## config.mk

```make
export PLATFORM = ihp-sg13g2
export DESIGN_NAME = seq_mult_flat
export DESIGN_NICKNAME = d
export VERILOG_FILES = /design/src/rtl/seq_mult_pkg.sv /design/src/rtl/seq_mult_if.sv /design/src/rtl/seq_mult_dp.sv /design/src/rtl/seq_mult.sv /design/src/flat_wrapper.sv
export SDC_FILE = /design/constraint.sdc
export NUM_CORES = 1
export LEC_CHECK = 0
export BUFFER_PORTS_ARGS = -buffer_cell sg13g2_buf_4
export CAP_MARGIN = 5
export CORE_UTILIZATION = 45
export DETAILED_ROUTE_END_ITERATION = 8
export GPL_ROUTABILITY_DRIVEN = 0
export HOLD_SLACK_MARGIN = 0.02
export PLACE_DENSITY = 0.67
export SKIP_CTS_REPAIR_TIMING = 1
export SLEW_MARGIN = 5
export SYNTH_ARGS = -nofsm -noshare
export SYNTH_HDL_FRONTEND = slang
export SYNTH_SLANG_ARGS = --single-unit
```

## constraint.sdc

```tcl
create_clock -name clk -period 1.73 [get_ports clk]
set_input_delay 0 -clock clk [delete_from_list [all_inputs] [get_ports clk]]
set_output_delay 0 -clock clk [all_outputs]
set_load 0.01 [all_outputs]
```

## src/rtl/seq_mult_pkg.sv

```systemverilog
// Shared definitions for the sequential shift-add multiplier.
// Holds the default operand width, the 3-bit state codes (also used by the
// seven_seg glyph table, so both sides agree on one encoding), the FSM state
// enum built from those codes, and the datapath control bundle.
package seq_mult_pkg;

  localparam int unsigned WidthDefault = 4;

  // Status codes exported on state_code and decoded by seven_seg.
  localparam logic [2:0] StateIdle  = 3'd0;
  localparam logic [2:0] StateLoad  = 3'd1;
  localparam logic [2:0] StateAdd   = 3'd2;
  localparam logic [2:0] StateShift = 3'd3;
  localparam logic [2:0] StateDone  = 3'd4;

  typedef enum logic [2:0] {
    StIdle  = StateIdle,
    StLoad  = StateLoad,
    StAdd   = StateAdd,
    StShift = StateShift,
    StDone  = StateDone
  } state_e;

  // One-hot datapath operation select, driven by the FSM.
  typedef struct packed {
    logic capture;  // latch operands (accepting edge in IDLE)
    logic load;     // clear accumulator, preset bit counter
    logic add;      // conditional accumulate
    logic shift;    // shift operands, decrement counter
  } dp_ctrl_t;

endpackage

```

## src/rtl/seq_mult_if.sv

```systemverilog
// Request/result bundle for seq_mult.
//   start      : request a multiply (honoured only in IDLE)
//   a, b       : multiplicand / multiplier, sampled on the accepting edge
//   product    : registered 2*WIDTH-bit result, updated on DONE entry
//   busy       : high in LOAD, ADD and SHIFT
//   done       : high for the single DONE cycle
//   state_code : live FSM state code for the seven_seg decoder
// master = requester side, slave = multiplier side.
interface seq_mult_if #(
  parameter int unsigned WIDTH = seq_mult_pkg::WidthDefault
);

  logic               start;
  logic [WIDTH-1:0]   a;
  logic [WIDTH-1:0]   b;
  logic [2*WIDTH-1:0] product;
  logic               busy;
  logic               done;
  logic [2:0]         state_code;

  modport master (
    output start, a, b,
    input  product, busy, done, state_code
  );

  modport slave (
    input  start, a, b,
    output product, busy, done, state_code
  );

endinterface

```

## src/rtl/seq_mult_dp.sv

```systemverilog
// Datapath of the shift-add multiplier: operand registers (mcand, mplr),
// accumulator, bit counter, adder and the product output register.
// Ports:
//   clk_i, rst_i      : clock, synchronous active-high reset
//   ctrl_i            : one-hot operation select from the FSM
//   latch_i           : copy acc into product (asserted on the DONE-entry edge)
//   a_i, b_i          : operands, captured when ctrl_i.capture is set
//   product_o         : registered product
//   cnt_last_o        : counter holds 1 (final add/shift pair in progress)
//   mplr_rest_zero_o  : multiplier is zero once shifted right by one
module seq_mult_dp
  import seq_mult_pkg::*;
#(
  parameter int unsigned WIDTH = WidthDefault
) (
  input  logic               clk_i,
  input  logic               rst_i,
  input  dp_ctrl_t           ctrl_i,
  input  logic               latch_i,
  input  logic [WIDTH-1:0]   a_i,
  input  logic [WIDTH-1:0]   b_i,
  output logic [2*WIDTH-1:0] product_o,
  output logic               cnt_last_o,
  output logic               mplr_rest_zero_o
);

  localparam int unsigned PW   = 2 * WIDTH;
  localparam int unsigned CntW = $clog2(WIDTH + 1);

  logic [PW-1:0]    acc_q, acc_d;
  logic [PW-1:0]    mcand_q, mcand_d;
  logic [PW-1:0]    product_q, product_d;
  logic [WIDTH-1:0] mplr_q, mplr_d;
  logic [CntW-1:0]  cnt_q, cnt_d;

  always_comb begin
    acc_d     = acc_q;
    mcand_d   = mcand_q;
    mplr_d    = mplr_q;
    cnt_d     = cnt_q;
    product_d = product_q;

    unique case (1'b1)
      ctrl_i.capture: begin
        mcand_d = PW'(a_i);
        mplr_d  = b_i;
      end
      ctrl_i.load: begin
        acc_d = '0;
        cnt_d = CntW'(WIDTH);
      end
      ctrl_i.add: begin
        // Wraps modulo 2^PW, but the true product always fits.
        if (mplr_q[0]) acc_d = acc_q + mcand_q;
      end
      ctrl_i.shift: begin
        mcand_d = mcand_q << 1;
        mplr_d  = mplr_q >> 1;
        cnt_d   = cnt_q - CntW'(1);
      end
      default: ;
    endcase

    // acc is stable during SHIFT, so the final sum is ready on this edge.
    if (latch_i) product_d = acc_q;
  end

  always_ff @(posedge clk_i) begin
    if (rst_i) begin
      acc_q     <= '0;
      mcand_q   <= '0;
      mplr_q    <= '0;
      cnt_q     <= '0;
      product_q <= '0;
    end else begin
      acc_q     <= acc_d;
      mcand_q   <= mcand_d;
      mplr_q    <= mplr_d;
      cnt_q     <= cnt_d;
      product_q <= product_d;
    end
  end

  assign product_o        = product_q;
  assign cnt_last_o       = (cnt_q == CntW'(1));
  assign mplr_rest_zero_o = ((mplr_q >> 1) == '0);

endmodule

```

## src/rtl/seq_mult.sv

```systemverilog
// Sequential shift-add unsigned multiplier, one add/shift pair per bit.
// Exports its FSM state as a 3-bit code for the seven_seg display.
// Ports:
//   clk  : clock, all state changes on the rising edge
//   rst  : synchronous active-high reset, overrides everything
//   bus  : seq_mult_if slave (start, a, b, product, busy, done, state_code)
// Build option: SEQ_MULT_EARLY_EXIT_EN -- leave SHIFT for DONE as soon as the
// remaining multiplier bits are zero (same result, data-dependent latency).
// Without it the latency is fixed at 2*WIDTH+2 cycles.
module seq_mult
  import seq_mult_pkg::*;
#(
  parameter int unsigned WIDTH = WidthDefault
) (
  input logic       clk,
  input logic       rst,
  seq_mult_if.slave bus
);

`ifdef SEQ_MULT_EARLY_EXIT_EN
  localparam bit EarlyExit = 1'b1;
`else
  localparam bit EarlyExit = 1'b0;
`endif

  state_e   state_q, state_d;
  dp_ctrl_t ctrl;
  logic     latch;
  logic     cnt_last;
  logic     mplr_rest_zero;
  logic     shift_exit;

  assign shift_exit = cnt_last | (EarlyExit & mplr_rest_zero);

  always_comb begin
    state_d = state_q;
    ctrl    = '0;
    latch   = 1'b0;

    unique case (state_q)
      StIdle: begin
        if (bus.start) begin
          ctrl.capture = 1'b1;
          state_d      = StLoad;
        end
      end
      StLoad: begin
        ctrl.load = 1'b1;
        state_d   = StAdd;
      end
      StAdd: begin
        ctrl.add = 1'b1;
        state_d  = StShift;
      end
      StShift: begin
        ctrl.shift = 1'b1;
        if (shift_exit) begin
          latch   = 1'b1;
          state_d = StDone;
        end else begin
          state_d = StAdd;
        end
      end
      StDone:  state_d = StIdle;
      default: state_d = StIdle;
    endcase
  end

  always_ff @(posedge clk) begin
    if (rst) state_q <= StIdle;
    else     state_q <= state_d;
  end

  seq_mult_dp #(
    .WIDTH (WIDTH)
  ) u_dp (
    .clk_i            (clk),
    .rst_i            (rst),
    .ctrl_i           (ctrl),
    .latch_i          (latch),
    .a_i              (bus.a),
    .b_i              (bus.b),
    .product_o        (bus.product),
    .cnt_last_o       (cnt_last),
    .mplr_rest_zero_o (mplr_rest_zero)
  );

  // Status outputs come from the state register only.
  assign bus.busy       = (state_q == StLoad) || (state_q == StAdd) || (state_q == StShift);
  assign bus.done       = (state_q == StDone);
  assign bus.state_code = state_q;

endmodule
```

## src/flat_wrapper.sv

```systemverilog
// flat-port wrapper written by rule: the top's interface ports become plain ports
module seq_mult_flat import seq_mult_pkg::*;
#(
  parameter int unsigned WIDTH = WidthDefault
)
  (clk, rst, bus_start, bus_a, bus_b, bus_product, bus_busy, bus_done, bus_state_code);
  seq_mult_if #(.WIDTH(WIDTH)) bus_i ();
  input logic clk;
  input logic rst;
  input wire logic [$bits(bus_i.start)-1:0] bus_start;
  input wire logic [$bits(bus_i.a)-1:0] bus_a;
  input wire logic [$bits(bus_i.b)-1:0] bus_b;
  output wire logic [$bits(bus_i.product)-1:0] bus_product;
  output wire logic [$bits(bus_i.busy)-1:0] bus_busy;
  output wire logic [$bits(bus_i.done)-1:0] bus_done;
  output wire logic [$bits(bus_i.state_code)-1:0] bus_state_code;
  assign bus_i.start = bus_start;
  assign bus_i.a = bus_a;
  assign bus_i.b = bus_b;
  assign bus_product = bus_i.product;
  assign bus_busy = bus_i.busy;
  assign bus_done = bus_i.done;
  assign bus_state_code = bus_i.state_code;
  seq_mult #(.WIDTH(WIDTH)) u_core (.clk(clk), .rst(rst), .bus(bus_i));
endmodule
```

* Word-level counts from Yosys, hierarchy flattened
Cells that the tools add are included. Widths: inputs -> output; s select.
Cells by class: add/subtract/negate cells 2, equal/unequal tests 7, multiplexer cells 15, reduce and logical (&&, ||, !) cells 7
Operators with widths (number):
- $pmux 8 s2 | 2
- $pmux 3 s4 | 1
- $add 8x8->8 | 1
- $mux 8 | 1
- $pmux 4 s2 | 1
- $mux 1 | 7
- $eq 3x1->1 const B | 2
- $eq 3x2->1 const B | 2
- $mux 3 | 2
- $pmux 3 s2 | 1
- $reduce_bool 2->1 | 3
- $ne 2x2->1 const B | 2
- $eq 3x3->1 const B | 1
- $logic_not 3->1 | 1
- $sub 3x1->3 const B | 1
- $logic_or 1x1->1 | 2
- $reduce_and 2->1 | 1
Storage, ports and cells: register bits after elaboration 34, input port bits 11

* Depth between registers and ports, before layout
word-level depth 4, gate-level depth with buffers 8

* Modules after synthesis
From an unflattened synthesis, not the netlist that was laid out.
Second synthesis, totals: cell total of the unflattened synthesis 255, area, all modules 3621.4 µm²
Modules (own cells, without submodules):
- seq_mult_dp | instances 1, cells an instance 234, area each 3311.2 µm², seq. area each 1518.7 µm²
- seq_mult | instances 1, cells an instance 21, area each 310.3 µm², seq. area each 147.0 µm²

* Worst setup path after synthesis
OpenSTA, ideal clock, no wires.
path kind register to register, from register u_core.u_dp.mcand_q[0], to register u_core.u_dp.acc_q[7], arrival time 1253 ps, slack 353 ps, cell stages (with the launch flop) 8, path buffers 0, clock period less this slack 1377 ps, cell sequence dfrbpq_1 -> a22oi_1 -> o21ai_1 -> a21oi_1 -> a221oi_1 -> a21o_1 -> a22oi_1 -> or4_1
On the way: cells in the longest elaborated chain, start to end 3
Ends and longest elaborated chain:
- from (decl) | line seq_mult_dp.sv:31 | logic [PW-1:0] mcand_q, mcand_d;
- from (signal assigned) | line seq_mult_dp.sv:77 | mcand_q <= mcand_d;
- $add 8x8->8 | line seq_mult_dp.sv:54 | if (mplr_q[0]) acc_d = acc_q + mcand_q;
- $mux 8 | line seq_mult_dp.sv:54
- $pmux 8 s2 | line seq_mult_dp.sv:43 | unique case (1'b1)
- to (signal assigned) | line seq_mult_dp.sv:70 | acc_q <= '0;
- to (signal assigned) | line seq_mult_dp.sv:76 | acc_q <= acc_d;
- to (decl) | line seq_mult_dp.sv:30 | logic [PW-1:0] acc_q, acc_d;
Every way passes these cells. The select of a mux whose other input is x is not followed. A chain may end at the register's enable or synchronous reset.

* Final worst setup path
Same ends and word-level chain as after synthesis.

==> run_results.csv <==
group,metric,value,unit
routing,ant_nets,0,
setup_path,r2r_slack,0.22,ns
routing,drc_errors,0,
clock_tree,path_clk_slew,0.04,ns
cells_and_area,area_growth,26.88,%
routing,first_pass_iters,4,
power_and_ir_drop,ir_worst_vdd,4.592,mV
die,pin_count,24,
routing,wl,5.650,mm
power_and_ir_drop,swShare,0.1676,
synth,synthMuxAreaShare,0.01080,
sta,fin_skew,0.004258,ns
global_routing,grt_use_total,0.05733,
synth,syn_area_per_cell,15.35,µm²
die,rows,22,
setup_path,arrival,1.61,ns
power_and_ir_drop,internal_power,1.344,mW
clock_tree,cts_buffers,9,
global_routing,overflow,0,
synth,ys_types,29,
setup_path,max_stage_delay,0.29,ns
synth,synth_seq_cells,34,
clock_tree,cts_buffer_depth,2,
synth,synth_comb_area_leader,"simple AND/OR/NAND/NOR gates",
sta,fmax,663.8,MHz
global_routing,busiest_layer,"Metal2",
setup_path,worstReg2RegStart,"u_core.u_dp.mcand_q[0]$_SDFFE_PP0P_",
synth,synth-compound-area-share,0.1720,
synth,synth-xor-area-share,0.02159,
setup_path,reg2reg_depth,7,
clock_tree,cts_tree,"done",
power_and_ir_drop,total_power,1.615,mW
global_routing,grt_util_metal4,0,
setup_path,cpMostUsedCell,"a22oi_1",
synth,synth.largest_area_cell,"dfrbpq_1",
cells_and_area,final_cell_mix,"nand2_1 (38), dfrbpq_1 (34), tiehi (34)",
die,taps,0,
power_and_ir_drop,p_leak,194.6,nW
routing,routedWlPerCell,18.71,µm
sta,drv_fanout,0,
sta,worstMarginPinSlew,0.3104,ns
clock_tree,cts-root-buf,"buf_4",
routing,dr_total_vias,1675,
global_routing,grt_max_degree,9,
routing,viasPerCell,5.546,
status,status,"completed",
global_routing,antenna_found_initial,0,
clock_tree,clkSinkCount,34,
setup_path,worstSetupPathType,"flip-flop to flip-flop",
global_routing,globalRoutemetal3Util,0.09704,
sta,holdWs,0.06087,ns
sta,slew_viol_final,0,
placement,portBuffers,23,
die,initial_core_util,0.4705,
sta,period_needed,1.507,ns
clock_tree,h-tree-depth,3,
setup_path,required,1.84,ns
cells_and_area,final_nets,309,
cells_and_area,drive_gt1_frac,0.1126,
placement,place_hpwl,4.309,mm
setup_path,cp_max_fo,6,
cells_and_area,antennaDiodeCount,0,
die,dieArea,0.01475,mm²
global_routing,grt_util_metal2,0.1367,
setup_path,timing.rr.end,"u_core.u_dp.acc_q[7]$_SDFFE_PP0P_",
placement,dp.cells,278,
setup_path,crit_chain,"a22oi_1 > o21ai_1 > a21oi_1 > a221oi_1 > a21o_1 > a22oi_1 > or4_1",
setup_path,worst_setup_path_end_kind,"flip-flop",
worst_hold_path,hold_path_class,"input pin to flip-flop",
setup_path,critical_path_depth,7,
cells_and_area,final_cells,302,
sta,rsz0062_at_grt,"no",
synth,synth_area_leaders,"dfrbpq_1 (50%), nand2_1 (8.2%), a21oi_1 (6.2%), a22oi_1 (5.2%), nor2_1 (4.7%)",
synth,yosys.area_share.simple,0.2639,
sta,hold_viol_final,0,
setup_path,crit_buf_inv,0,
die,core-area,0.007145,mm²
power_and_ir_drop,p_clk_frac,0.242,
power_and_ir_drop,seqPwrFrac,0.682,
die,dieHeight,121.4,µm
sta,setup_tns,0,ns
synth,synth_area,0.003362,mm²
sta,finalCritPeriodShare,0.8708,
cells_and_area,final_common_cell,"nand2_1",
synth,seq_area_frac_synth,0.4955,
global_routing,grt_pass1_wl,9.180,mm
setup_path,startpoint,"u_core.u_dp.mcand_q[0]$_SDFFE_PP0P_",
sta,setup_viol,0,
clock_tree,clk_latency,0.22,ns
setup_path,crit_end,"u_core.u_dp.acc_q[7]$_SDFFE_PP0P_",
power_and_ir_drop,comb_power_share,0.076,
synth,yosys_warnings,1,
power_and_ir_drop,p_sw,270.7,µW
sta,slew_headroom,0.8762,
cells_and_area,fill_cells,407,
cells_and_area,fin_util,0.5970,
routing,detail_route.iter0.violations,100,
setup_path,critPathLaunchType,"flip-flop",
flow_run,max_cap_violations,0,
synth,synth_top_area_share,0.4955,
die,die_w,121.4,µm
setup_path,crit_family,"compound AO/OA/AOI/OAI gates",
setup_path,crit_path_top_delay_cell,"a221oi_1",
global_routing,grt_pass1_vias,1661,
synth,syn_inst,219,
power_and_ir_drop,power_density,378.5,mW/mm²
==> flip-flops by register name, summed over array words and instances (netlist names) <==
name                   cells
u_core.bus.state_code      3
u_core.u_dp.acc_q          8
u_core.u_dp.cnt_q          3
u_core.u_dp.mcand_q        8
u_core.u_dp.mplr_q         4
u_core.u_dp.product_o      8
==> tightest hold or removal path, cell delays in order <==
cell     delay, ns
buf_4         0.08
buf_1         0.12
a21oi_1       0.05
==> final cells by class <==
class,instances,area (µm²),area share
tie cells,34,246.8,0.05785
repair buffers,46,582.4,0.1365
clock buffers,9,130.6,0.03063
clock inverters,6,32.66,0.007656
multi-input cells,167,1575,0.3692
inverters,6,32.66,0.007656
flip-flops and latches,34,1666,0.3905
==> kinds of logic after synthesis <==
family / after synthesis
DFF: 34
muxes: 2
other: 1
buffers and inverters: 17
xor gates and xnor gates: 5
AOI/OAI and AO/OA: 57
and+or+nand+nor: 103
==> worst min path at each step <==
stage          startpoint  slack, ns  cells after the start                                    end
2_1_floorplan    bus_a[3]       0.12                      2    u_core.u_dp.mcand_q[3]$_SDFFE_PP0P_
3_3_place_gp     bus_b[3]       0.20                      3     u_core.u_dp.mplr_q[3]$_SDFFE_PP0P_
3_5_place_dp     bus_a[3]       0.19                      3    u_core.u_dp.mcand_q[3]$_SDFFE_PP0P_
4_1_cts          bus_a[3]      -0.05                      3    u_core.u_dp.mcand_q[3]$_SDFFE_PP0P_
5_1_grt               rst       0.05                      3  u_core.u_dp.product_o[4]$_SDFFE_PP0P_
6_report              rst       0.06                      3  u_core.u_dp.product_o[6]$_SDFFE_PP0P_
==> synth_stat cells <==
library cell / n
nand2_1: 38
dfrbpq_1: 34
a21oi_1: 23
nor2_1: 22
a22oi_1: 16
buf_1: 10
o21ai_1: 10
nor3_1: 9
and2_1: 7
a21o_1: 6
inv_1: 6
nor2b_1: 4
nor4_1: 4
nand2b_1: 3
nand3b_1: 3
or4_1: 3
xnor2_1: 3
a221oi_1: 2
mux2_1: 2
nand3_1: 2
nand4_1: 2
or2_1: 2
xor2_1: 2
and3_1: 1
and4_1: 1
buf_2: 1
nor4_2: 1
or2_2: 1
tiehi: 1
==> power groups by stage <==
stage          logic [mW]  clock network [mW]  registers (mW)
2_1_floorplan      0.0693                   0            1.11
3_3_place_gp        0.109                   0            1.11
3_5_place_dp        0.109                   0            1.11
4_1_cts             0.110               0.405            1.10
5_1_grt             0.138               0.438            1.10
6_report            0.123               0.391            1.10
==> through the flow <==
stage,area [µm²],worst slack (ns)
floorplan,3602,0.3529
global placement,3955,0.2268
detailed placement,3955,0.2233
CTS,4119,0.2107
global route,4266,0.08312
finish,4266,0.2235
==> metal layers <==
layer	vias to the layer above	part of all wire	wire [µm]
Metal4	0	0.014	80
Metal1	920	-	-
Metal2	735	0.53	3015
Metal3	20	0.45	2554
Metal5	-	0	0
(Power assumes the default switching activity.)
